### src/rtl/uart_ctrl.sv
// uart_ctrl: TX/RX FIFOs, UartIf pull and receive-interrupt handshake, CPU interrupt
module uart_ctrl #(
    parameter int DW      = 8,
    parameter int TX_AW   = 2,
    parameter int RX_AW   = 2,
    parameter int CLR_CYC = 2
) (
    input  logic          clk_uart,
    input  logic          rst,
    input  logic          tx_wr,
    input  logic [DW-1:0] tx_wdata,
    output logic          tx_full,
    input  logic          rx_rd,
    output logic [DW-1:0] rx_rdata,
    output logic          rx_empty,
    output logic          rx_ovf,
    input  logic          ovf_clr,
    input  logic          irq_en,
    output logic          irq,
    input  logic          uif_r_en,
    output logic [DW-1:0] uif_txd,
    output logic          uif_empty,
    input  logic          uif_rxd_int,
    input  logic [DW-1:0] uif_rdata,
    output logic          rxd_int_fb
);
    typedef enum logic [1:0] {IDLE, PUSH, CLR, WAIT} state_t;
    state_t        state;
    logic [DW-1:0] tx_mem [2**TX_AW];
    logic [DW-1:0] rx_mem [2**RX_AW];
    logic [TX_AW-1:0] tx_wp, tx_rp;
    logic [RX_AW-1:0] rx_wp, rx_rp;
    logic [TX_AW:0] tx_cnt;
    logic [RX_AW:0] rx_cnt;
    logic [DW-1:0] cap;
    logic [3:0]    cyc;
    logic          r_en_q, rxi_q, tx_push, tx_pop, rx_push, rx_full, rx_pop, rx_wr;
    assign tx_full   = tx_cnt[TX_AW];
    assign uif_empty = tx_cnt == '0;
    assign uif_txd   = tx_mem[tx_rp];
    assign tx_push   = tx_wr & ~tx_full;
    assign tx_pop    = uif_r_en & ~r_en_q & ~uif_empty;
    assign rx_full   = rx_cnt[RX_AW];
    assign rx_empty  = rx_cnt == '0;
    assign rx_rdata  = rx_mem[rx_rp];
    assign rx_push   = state == PUSH;
    assign rx_pop    = rx_rd & ~rx_empty;
    // a push into a full FIFO still lands when the head is popped the same cycle
    assign rx_wr     = rx_push & (~rx_full | rx_pop);
    always_ff @(posedge clk_uart or posedge rst) begin
        if (rst) begin
            for (int i = 0; i < 2**TX_AW; i++) tx_mem[i] <= '0;
            tx_wp  <= '0;
            tx_rp  <= '0;
            tx_cnt <= '0;
            r_en_q <= 1'b0;
        end else begin
            r_en_q <= uif_r_en;
            if (tx_push) tx_mem[tx_wp] <= tx_wdata;
            tx_wp  <= tx_wp + TX_AW'(tx_push);
            tx_rp  <= tx_rp + TX_AW'(tx_pop);
            tx_cnt <= tx_cnt + (TX_AW+1)'(tx_push) - (TX_AW+1)'(tx_pop);
        end
    end
    always_ff @(posedge clk_uart or posedge rst) begin
        if (rst) begin
            for (int i = 0; i < 2**RX_AW; i++) rx_mem[i] <= '0;
            rx_wp  <= '0;
            rx_rp  <= '0;
            rx_cnt <= '0;
            rx_ovf <= 1'b0;
            irq    <= 1'b0;
        end else begin
            if (rx_wr) rx_mem[rx_wp] <= cap;
            rx_wp  <= rx_wp + RX_AW'(rx_wr);
            rx_rp  <= rx_rp + RX_AW'(rx_pop);
            rx_cnt <= rx_cnt + (RX_AW+1)'(rx_wr) - (RX_AW+1)'(rx_pop);
            rx_ovf <= (rx_push & rx_full & ~rx_pop) | (rx_ovf & ~ovf_clr);
            irq    <= irq_en & (~rx_empty | rx_ovf);
        end
    end
    always_ff @(posedge clk_uart or posedge rst) begin
        if (rst) begin
            state      <= IDLE;
            cap        <= '0;
            cyc        <= '0;
            rxi_q      <= 1'b0;
            rxd_int_fb <= 1'b0;
        end else begin
            rxi_q <= uif_rxd_int;
            case (state)
                IDLE: if (uif_rxd_int & ~rxi_q) begin
                    cap        <= uif_rdata;
                    rxd_int_fb <= 1'b1;
                    state      <= PUSH;
                end
                PUSH: begin
                    rxd_int_fb <= 1'b0;
                    cyc        <= '0;
                    state      <= CLR;
                end
                CLR: begin
                    cyc   <= cyc == 4'(CLR_CYC-1) ? '0 : cyc + 4'd1;
                    state <= cyc == 4'(CLR_CYC-1) ? WAIT : CLR;
                end
                WAIT: begin
                    cyc   <= (!uif_rxd_int || cyc == 4'd15) ? '0 : cyc + 4'd1;
                    state <= !uif_rxd_int ? IDLE : cyc == 4'd15 ? CLR : WAIT;
                end
                default: state <= IDLE;
            endcase
        end
    end
endmodule

### config.mk
export PLATFORM = asap7
export DESIGN_NAME = uart_ctrl
export DESIGN_NICKNAME = d
export VERILOG_FILES = /design/src/rtl/uart_ctrl.sv
export SDC_FILE = /design/constraint.sdc
export NUM_CORES = 1
export LEC_CHECK = 0
export ABC_AREA = 0
export BUFFER_PORTS_ARGS = -buffer_cell BUFx3_ASAP7_75t_R
export CELL_PAD_IN_SITES_DETAIL_PLACEMENT = 0
export CELL_PAD_IN_SITES_GLOBAL_PLACEMENT = 2
export CORE_UTILIZATION = 34
export CORNER = TC
export CTS_BUF_LIST = BUFx2_ASAP7_75t_R
export DETAILED_ROUTE_END_ITERATION = 7
export HOLD_SLACK_MARGIN = 15.0
export PLACE_DENSITY_LB_ADDON = 0.1
export SYNTH_ARGS = -nofsm -noshare
export SYNTH_HDL_FRONTEND = slang
export SYNTH_SLANG_ARGS = --single-unit
### constraint.sdc
# times in ps, capacitances in fF
create_clock -name clk_uart -period 585 [get_ports clk_uart]
set_input_delay 29.25 -clock clk_uart [delete_from_list [all_inputs] [get_ports clk_uart]]
set_output_delay 29.25 -clock clk_uart [all_outputs]
set_load 3 [all_outputs]
==> results of run 1 <==
## layout make-up
cell class                 count  area [sq um]  area share
clock buffer                  10        0.7290    0.008281
clock inverter                 3        0.2479    0.002816
inverter                      47         2.114     0.02401
multi-input combinational    302         30.38      0.3451
sequential                    97         36.77      0.4177
tap                          106         3.091     0.03511
tie                           97         4.243     0.04819
timing repair buffer         134         10.45      0.1187
## per-layer routing
layer	vias up	GRT usage
M1	1888	-
M2	2766	0.1462
M3	171	0.1438
M4	34	0.01480
M5	0	0.02082
M6	0	0
M7	-	0
## flip-flops by register name (all words and copies together), names as in the netlist
register	flops
rx_cnt	3
rx_ovf	1
tx_mem	32
state	2
rx_mem	32
tx_cnt	3
rxd_int_fb	1
cyc	4
tx_rp	2
tx_wp	2
rxi_q	1
rx_wp	2
cap	8
r_en_q	1
rx_rp	2
irq	1
## cell families after synthesis
logic type,count (synthesis),share of synthesized area
buffers and inverters,73,0.06054
AOI/OAI and AO/OA,148,0.2177
and+or+nand+nor,144,0.1841
DFF,97,0.5141
xor gates and xnor gates,6,0.01366
other,1,0.0006115
adders and majority gates,4,0.009376
## worst max-delay path by stage
stage	to	slack, ps
5_1_grt	uif_txd[0]	165
2_1_floorplan	cap[0]	299
3_3_place_gp	uif_txd[0]	269
4_1_cts	uif_txd[0]	178
3_5_place_dp	uif_txd[0]	266
6_report	uif_txd[0]	185
## critical path, stage by stage, from the launching register on
cell,delay [ps]
DFFASRHQNx1,152
BUFx3,56
NAND2x1,11
OA211x2,35
AO21x1,23
BUFx3,21
## power groups by stage
| stage | clock network, mW | registers [mW] | logic [mW] |
|---|---|---|---|
| floorplan | 0 | 0.394 | 0.407 |
| global placement | 0 | 0.436 | 0.448 |
| detailed placement | 0 | 0.436 | 0.451 |
| CTS | 0.0877 | 0.428 | 0.478 |
| global route | 0.0936 | 0.436 | 0.500 |
| finish | 0.0844 | 0.427 | 0.475 |
## through the flow
step           cell area, sq um  utilization  cells
5_1_grt                   88.03       0.4251    796
3_3_place_gp              80.71       0.3897    696
6_report                  88.03       0.4251    796
3_5_place_dp              80.71       0.3897    696
2_1_floorplan             75.73            -    569
4_1_cts                   87.38       0.4219    787
## synthesized netlist by cell type (10+ instances only)
library cell / count / share of area
OAI21x1: 11 / 0.018
OA211x2: 19 / 0.031
NOR2x1: 12 / 0.015
AO21x1: 36 / 0.044
OR3x1: 10 / 0.012
OA21x2: 52 / 0.074
NAND2x1: 64 / 0.078
BUFx2: 14 / 0.014
INVx1: 45 / 0.028
DFFASRHQNx1: 97 / 0.51
AOI21x1: 25 / 0.041
OR2x2: 11 / 0.013
AND2x2: 28 / 0.034
==> summary.txt, run 1 <==
Timing
  • Tcrit/Tclk final: 0.6840
  • Hold Vio Cnt, Final: 0
  • RSZ-0062 raised after global routing: no
  • Setup TNS: 0 ps
  • Least-Margin Pin Slew: around 210 ps
  • Final worst setup slack: 184.9 ps
  • Min Hold Slack: 21.95 ps
  • Fin Clk Skew: between 6 and 7 ps
  • Final setup fails: 0
  • FMAX: approximately 2.5 GHz
  • Minimum clock period: 400.1 ps
  • Relative slew slack: 0.3383
  • Max Slew Vio Count: 0

Power
  • VDD IR max: between 2 and 2.5 mV
  • LEAKAGE: around 59 nW
  • Clock network fraction of design power: 0.086
  • Comb pwr share: 0.482
  • Internal Dissipation: around 0.61 mW
  • Total power: between 0.9 and 1 mW
  • Sequential Power Share: 0.433
  • Sw Ratio: 0.3842
  • Net Switching: between 0.3 and 0.4 mW
  • Pwr per Cell Area: ~11000 mW/mm^2

Worst setup path
  • R2r startpoint: tx_wp[1]
  • Worst Path Required: between 500 and 600 ps
  • Worst EP arrival: between 300 and 400 ps
  • Reg2Reg Setup Slack: 266 ps
  • Critical Path Start: tx_rp[1]
  • R2r endpoint: tx_mem[16]
  • CP Capture Type: output pin
  • Setup Crit Path Kind: reg2out
  • Critical path startpoint category: register
  • Cells on worst reg2reg path: 5
  • Worst Path Max Fanout: 25

Placement
  • Count of input and output buffers: 45
  • Place WS: around 270 ps
  • Placer congestion estimate: around 0.55
  • DP HPWL: 939.6 um

Clock network
  • Worst-path clk slew: between 40 and 50 ps
  • # hold bufs at CTS: a little under 80
  • Root Buffer: BUFx2
  • Post-CTS Setup Inserts: 0
  • Clock latency on the worst-skew pair: between 60 and 70 ps
  • H-tree depth: 3
  • Maximum clock path buffer count: 2
  • Clock Sinks: between 90 and 100
  • CTS tree: done
  • CTS buffer count: 9
  • Post_cts resized: 0

Layout
  • Most frequent cells in the layout: DFFASRHQNx1 (97), TIEHIx1 (97), BUFx2 (97), NAND2x1 (64), OA21x2 (52)
  • Area growth from synthesis to layout: 23.07%
  • Final nets: about 710
  • Layout cell share with drive strength beyond 1: 0.3913
  • Antenna cells: 0
  • Fill count: around 1100

Synthesis
  • Ys flop type: DFFASRHQNx1
  • Yosys warns: 1
  • Flops & latches, synth: 97
  • Synth unique cells: 35
  • Sequential fraction of the synthesis area: 0.5141
  • Post-synth ARST share: 1.000
  • Mapped Cells: 473
  • Syn avg cell area: 0.1512 sq um
  • Syn Std Cell Area: about 72 sq um

Route
  • Post-DRT Antenna Nets: 0
  • Final wirelength: approximately 1400 um
  • # DRC: 0
  • Routed wire length per instance: 1.779 um
  • DRT M2 WL: ~560 um
  • Via count: 4859
  • Vias per cell: between 6 and 7
  • Max layer used: M5
  • Drt pass-1 iters: 2
  • M3 WL: approximately 740 um
  • 1st-iter DRT viols: between 70 and 80
  • M4 WL: about 70 um

Status
  • Outcome: finished clean

Floorplanning
  • I/O pin cnt: between 40 and 50
  • Die Span Y: 16.50 um
  • Die area: 272.4 sq um
  • Die W: ~17 um
  • Row cnt: 53
  • Starting Density: 0.3454
  • Core box area: 207.1 sq um

Global routing
  • Vias in the first global route: between 4000 and 5000
  • Largest net degree at the start of global routing: 60
  • First-pass GRT wire length: about 2300 um
  • Overflow after GRT: 0
  • Gr usage total: 0.06695

Min path
  • Hold Crit Start: ovf_clr
  • Hold Path Stages: 6
  • Worst Hold End: rx_ovf
  • Worst hold-check path type: in2reg

Flow run
  • Max Cap Viol: 0
(Power assumes the default switching activity.)
==> run 2: changes to the inputs <==
==> constraint.sdc (replaced) <==
# times in ps, capacitances in fF
create_clock -name clk_uart -period 389 [get_ports clk_uart]
set_input_delay 19.45 -clock clk_uart [delete_from_list [all_inputs] [get_ports clk_uart]]
set_output_delay 19.45 -clock clk_uart [all_outputs]
set_load 3 [all_outputs]
==> run 2 against run 1 <==
- clock-buffer cell count is 2 higher
- combinational power is 60% higher
- core utilization is 0.75 points higher
- critical path depth is 1 lower
- clock power is 54% higher
- via count is 1.6% higher
- critical endpoint is now rx_rdata[3]
- largest cell class unchanged
==> summary.txt, run 2 (synthesis gave the netlist of run 1 again) <==
Status
  • Outcome: finished clean

Timing
  • Least-Margin Pin Slew: 185.7 ps (-26.04 ps)
  • Min Hold Slack: 13.71 ps (-8.241 ps)
  • Minimum clock period: 339.5 ps
  • Max Slew Vio Count: 0 (unchanged)
  • Hold Vio Cnt, Final: 0 (unchanged)
  • RSZ-0062 raised after global routing: no
  • Final setup fails: 0 (unchanged)
  • Relative slew slack: 0.4197 (+0.08138)
  • Fin Clk Skew: 7.863 ps (+1.446 ps)
  • Tcrit/Tclk final: 0.8727
  • FMAX: 2.946 GHz
  • Setup TNS: 0 ps (unchanged)

Worst setup path
  • Cells on worst reg2reg path: 4 (-1)
  • R2r endpoint: cap[2]
  • Worst Path Max Fanout: 10 (-60%)
  • Worst EP arrival: 320 ps (-51 ps)
  • Reg2Reg Setup Slack: 78 ps (-188 ps)
  • CP Capture Type: output pin
  • Worst Path Required: 370 ps (-186 ps)
  • Setup Crit Path Kind: reg2out
  • Critical path startpoint category: register
  • R2r startpoint: state[1]

Power
  • Comb pwr share: 0.507 (+0.025)
  • Net Switching: 0.5707 mW (+51%)
  • LEAKAGE: 60.28 nW (+2.7%)
  • Internal Dissipation: 0.9249 mW (+52%)
  • Sw Ratio: 0.3816 (-0.002598)
  • VDD IR max: 3.399 mV (+45%)
  • Sequential Power Share: 0.406 (-0.027)
  • Clock network fraction of design power: 0.087 (about the same)
  • Pwr per Cell Area: 16690 mW/mm^2 (+49%)

Clock network
  • Clock latency on the worst-skew pair: 70 ps (about the same)
  • CTS buffer count: 9 (unchanged)
  • Root Buffer: BUFx2
  • H-tree depth: 3 (unchanged)
  • Post_cts resized: 0 (unchanged)
  • Maximum clock path buffer count: 2 (unchanged)
  • Clock Sinks: 97 (unchanged)
  • Worst-path clk slew: 46 ps (about the same)
  • CTS tree: done

Global routing
  • Gr usage total: 0.06612 (-0.0008320)
  • Vias in the first global route: 4780 (+2.2%)
  • Overflow after GRT: 0 (unchanged)
  • Largest net degree at the start of global routing: 58 (-3.3%)
  • First-pass GRT wire length: 2279 um (-0.78%)

Layout
  • Final Util: 0.4326 (+0.007533)
  • Antenna cells: 0 (unchanged)
  • Regs by FF count: rx_mem (32), tx_mem (32), cap (8)
  • Layout cell share with drive strength beyond 1: 0.4085 (+0.01715)
  • Final nets: 732 (+2.5%)
  • Finished Layout Cells: 816 (+2.5%)
  • Commonest non-fill, non-tap cell in the layout: BUFx2
  • Area growth from synthesis to layout: 25.26%
  • Most frequent cells in the layout: BUFx2 (113), DFFASRHQNx1 (97), TIEHIx1 (97), NAND2x1 (64), OA21x2 (52)

Placement
  • Count of input and output buffers: 45 (unchanged)
  • DP HPWL: 910.3 um (-3.1%)
  • Placer congestion estimate: 0.5324 (-3.2%)
  • DP Cell Count: 700 (+0.57%)

Route
  • # DRC: 0 (unchanged)
  • Vias per cell: 6.049 (-0.91%)
  • Final wirelength: 1382 um (-2.4%)
  • Post-DRT Antenna Nets: 0 (unchanged)
  • Via count: 4936 (+1.6%)
  • 1st-iter DRT viols: 94 (+19%)
  • Routed wire length per instance: 1.694 um (-4.8%)
  • Drt pass-1 iters: 2 (unchanged)

Min path
  • Worst hold-check path type: in2async

Floorplanning
  • Row cnt: 53 (unchanged)
  • Starting Density: 0.3454 (unchanged)
  • Die Span Y: 16.50 um (unchanged)
  • Core box area: 207.1 sq um (unchanged)
  • I/O pin cnt: 46 (unchanged)
  • Die W: 16.50 um (unchanged)
  • Die area: 272.4 sq um (unchanged)

Flow run
  • Max Cap Viol: 0 (unchanged)
## run 2: cell count changes in the layout (fill, tap and decap cells not counted)
| cell | previous run | this run |
|---|---|---|
| BUFx2 | 97 | 113 |
| BUFx3 | 47 | 50 |
| INVx2 | 2 | 3 |
| INVx3 | 3 | 2 |
| BUFx6f | 0 | 1 |
## run 2: worst max path at each step
stage                  start  slack (ps)  depth (start not counted)     endpoint
floorplan                rst         113                          1       cap[0]
global placement    state[1]         106                          3       cap[7]
detailed placement  state[1]         100                          3       cap[7]
CTS                 rx_rp[1]          45                          4  rx_rdata[0]
global route        rx_rp[1]          32                          4  rx_rdata[3]
finish              rx_rp[1]          50                          4  rx_rdata[3]
## run 2: per-stage QoR
| step | instance area, sq um | power [mW] | worst slack (ps) |
|---|---|---|---|
| floorplan | 75.73 | 1.204 | 112.7 |
| global placement | 81.12 | 1.336 | 105.8 |
| detailed placement | 81.12 | 1.340 | 100.4 |
| CTS | 89.23 | 1.509 | 44.62 |
| global route | 89.59 | 1.562 | 32.24 |
| finish | 89.59 | 1.496 | 49.52 |
## run 2: final cells by class
class | count | area (sq um)
Timing Repair Buffer | 152 | 11.88
Clock inverter | 3 | 0.2333
Sequential cell | 97 | 36.77
Tie cell | 97 | 4.243
Fill cell | 1063 | 117.5
Inverter | 47 | 2.114
Tap cell | 106 | 3.091
Clock buffer | 12 | 0.8748
Multi-Input combinational cell | 302 | 30.38
## run 2: power by group through the flow
| stage | registers, mW | clock network [mW] | logic (mW) |
|---|---|---|---|
| 2_1_floorplan | 0.592 | 0 | 0.612 |
| 3_3_place_gp | 0.619 | 0 | 0.717 |
| 4_1_cts | 0.609 | 0.136 | 0.765 |
| 3_5_place_dp | 0.620 | 0 | 0.720 |
| 6_report | 0.607 | 0.130 | 0.758 |
| 5_1_grt | 0.619 | 0.143 | 0.800 |
## run 2: critical path: stages, from the launching register on
cell         delay, ps
DFFASRHQNx1         99
INVx1               45
OA211x2             54
AO21x1              27
BUFx3               24
## run 2: what timing repair did
item / in CTS / in global routing
setup buffers: 0 / 0
endpoints found under the setup margin: 0 / 0
endpoints found under the hold margin: 100 / 9
hold buffers: 96 / 5
## run 2: metal layers
metal,routed length (um),part of all wire,up-vias,GRT usage
M1,-,-,1927,-
M2,559,0.40,2826,0.1445
M3,724,0.52,148,0.1426
M4,62,0.045,35,0.01422
M5,36,0.026,0,0.02006
M6,0,0,0,0
M7,0,0,-,0
==> run 3: changes to the inputs <==
==> constraint.sdc (replaced) <==
# times in ps, capacitances in fF
create_clock -name clk_uart -period 350 [get_ports clk_uart]
set_input_delay 17.5 -clock clk_uart [delete_from_list [all_inputs] [get_ports clk_uart]]
set_output_delay 17.5 -clock clk_uart [all_outputs]
set_load 3 [all_outputs]
==> run 3 against run 2 <==
- core utilization increased by 0.23 points
- register-to-register slack lost 21 ps
- clock-buffer cell count is 2 lower
- highest routed layer unchanged
- via count fell by 0.32%
- power is 12% higher
- clock power is 12% higher
- global-route usage about the same
- flip-flop and latch count unchanged
- die area unchanged
- critical path depth is 1 higher
- non-clock buffer count increased by 5
- wire length barely moved
==> summary.txt, run 3 (synthesis gave the netlist of run 1 again) <==
Layout
  • Area growth from synthesis to layout: 25.91%
  • Commonest non-fill, non-tap cell in the layout: BUFx2
  • Finished Layout Cells: 822 (+0.74%)
  • Regs by FF count: rx_mem (32), tx_mem (32), cap (8)
  • Antenna cells: 0 (unchanged)
  • Most frequent cells in the layout: BUFx2 (112), DFFASRHQNx1 (97), TIEHIx1 (97), NAND2x1 (64), BUFx3 (54)
  • Layout cell share with drive strength beyond 1: 0.4134 (+0.004957)
  • Fill count: 1069 (+0.56%)
  • Final nets: 737 (+0.68%)

Route
  • # DRC: 0 (unchanged)
  • M4 WL: 68 um (+9.7%)
  • DRT M2 WL: 577 um (+3.2%)
  • Via count: 4920 (-0.32%)
  • Final wirelength: 1383 um (about the same)
  • Routed wire length per instance: 1.682 um (-0.66%)
  • Vias per cell: 5.985 (-1.1%)
  • Post-DRT Antenna Nets: 0 (unchanged)
  • Drt pass-1 iters: 4 (+2)
  • 1st-iter DRT viols: 111 (+18%)
  • M3 WL: 699 um (-3.5%)

Power
  • Sw Ratio: 0.3825 (+0.0009518)
  • LEAKAGE: 60.87 nW (+0.98%)
  • Total power: 1.671 mW (+12%)
  • Internal Dissipation: 1.032 mW (+12%)
  • VDD IR max: 3.756 mV (+10%)
  • Sequential Power Share: 0.398 (-0.008)
  • Comb pwr share: 0.515 (+0.008)
  • Pwr per Cell Area: 18560 mW/mm^2 (+11%)
  • Net Switching: 0.6394 mW (+12%)
  • Clock network fraction of design power: 0.087 (about the same)

Floorplanning
  • Die Span Y: 16.50 um (unchanged)
  • Die area: 272.4 sq um (unchanged)
  • Starting Density: 0.3454 (unchanged)
  • Core box area: 207.1 sq um (unchanged)
  • I/O pin cnt: 46 (unchanged)
  • Die W: 16.50 um (unchanged)
  • Row cnt: 53 (unchanged)

Placement
  • DP Cell Count: 702 (+0.29%)
  • Placer congestion estimate: 0.5339 (+0.28%)
  • DP HPWL: 905.7 um (-0.51%)
  • Place WS: 68.16 ps (-32.24 ps)
  • Count of input and output buffers: 45 (unchanged)

Timing
  • Relative slew slack: 0.4306 (+0.01091)
  • Fin Clk Skew: 7.820 ps (-0.04267 ps)
  • FMAX: 3.167 GHz
  • Final setup fails: 0 (unchanged)
  • Tcrit/Tclk final: 0.9021
  • Least-Margin Pin Slew: 182.2 ps (-3.492 ps)
  • RSZ-0062 raised after global routing: no
  • Max Slew Vio Count: 0 (unchanged)
  • Final worst setup slack: 34.25 ps (-15.27 ps)
  • Hold Vio Cnt, Final: 0 (unchanged)
  • Minimum clock period: ~320 ps
  • Setup TNS: 0 ps (unchanged)

Worst setup path
  • Critical path startpoint category: register
  • Critical-path top delay cell: DFFASRHQNx1
  • CP Capture Type: output pin
  • Worst Path Max Fanout: 11 (+1)
  • Critical Path Start: tx_rp[0]
  • Setup Crit Path Kind: reg2out
  • Cells on worst reg2reg path: 4 (unchanged)
  • Most common cell on crit path: BUFx3
  • Worst Path Required: 333 ps (-37 ps)
  • R2r startpoint: tx_cnt[2]
  • Worst path cell trace: BUFx3 > INVx1 > OA211x2 > AO21x1 > BUFx3
  • Worst path max stage delay: 63 ps (-36 ps)
  • Worst EP arrival: 298 ps (-22 ps)

Status
  • Outcome: finished clean

Flow run
  • Max Cap Viol: 0 (unchanged)

Min path
  • Hold Crit Start: rx_rd
  • Hold Path Stages: 6
  • Worst hold-check path type: in2reg

Clock network
  • Root Buffer: BUFx2
  • CTS tree: done
  • H-tree depth: 3 (unchanged)
  • Clock latency on the worst-skew pair: 71 ps (about the same)
  • CTS buffer count: 9 (unchanged)
  • Maximum clock path buffer count: 2 (unchanged)
  • Clock Sinks: 97 (unchanged)
  • Worst-path clk slew: 48 ps (+2 ps)

Global routing
  • Largest net degree at the start of global routing: 58 (unchanged)
  • Overflow after GRT: 0 (unchanged)
  • Vias in the first global route: 4694 (-1.8%)
  • First-pass GRT wire length: 2275 um (-0.18%)
  • Gr usage total: 0.06565 (-0.0004629)
## run 3: cell count changes in the layout (fill, tap and decap cells not counted)
cell / before / now
BUFx3: 50 / 54
BUFx2: 113 / 112
INVx2: 3 / 5
INVx5: 1 / 0
INVx4: 0 / 2
## run 3: power by group through the flow
stage	clock network, mW	registers, mW	logic [mW]
global placement	0	0.682	0.808
detailed placement	0	0.681	0.812
finish	0.146	0.665	0.861
global route	0.161	0.677	0.907
floorplan	0	0.658	0.680
CTS	0.153	0.669	0.861
## run 3: what timing repair did
action	4_1_cts	5_1_grt
hold endpoints to repair	102	1
setup endpoints to repair	0	5
gates resized for setup	0	0
hold buffers	101	1
setup buffers	0	2
## run 3: critical path: cells and delay by family (launching register included)
kind                   cells  cell delay [ps]
buffers and inverters      3               85
flip-flops                 1               63
AO/OA/AOI/OAI              2               74
## run 3: path summary, 6_finish.rpt
kind	end	slack, ps
max	uif_txd[7]	34
min	rx_rp[0]	20
max reg2reg	tx_mem[22]	57
min reg2reg	rx_mem[18]	53
max in group asynchronous	tx_mem[30]	253
min in group asynchronous	rx_mem[0]	23
## run 3: stage by stage
stage               utilization  hold WS [ps]  instance area [sq um]
floorplan                     -         7.124                  75.73
global placement         0.3926         22.55                  81.30
detailed placement       0.3926         22.68                  81.30
CTS                      0.4337         15.08                  89.81
global route             0.4349         15.97                  90.06
finish                   0.4349         19.82                  90.06
## run 3: cell type report
class	count	area (sq um)	area share
clock buffer	10	0.7290	0.008095
clock inverter	6	0.4228	0.004695
inverter	47	2.114	0.02347
multi-input combinational	302	30.38	0.3374
sequential	97	36.77	0.4083
tap	106	3.091	0.03432
tie	97	4.243	0.04711
timing repair buffer	157	12.31	0.1366
## run 3: per-layer routing
metal / part of all wire / vias to the layer above / track usage
M1: - / 1937 / -
M2: 0.42 / 2797 / 0.1470
M3: 0.51 / 151 / 0.1371
M4: 0.049 / 35 / 0.01598
M5: 0.027 / 0 / 0.02021
M6: 0 / 0 / 0
M7: 0 / - / 0
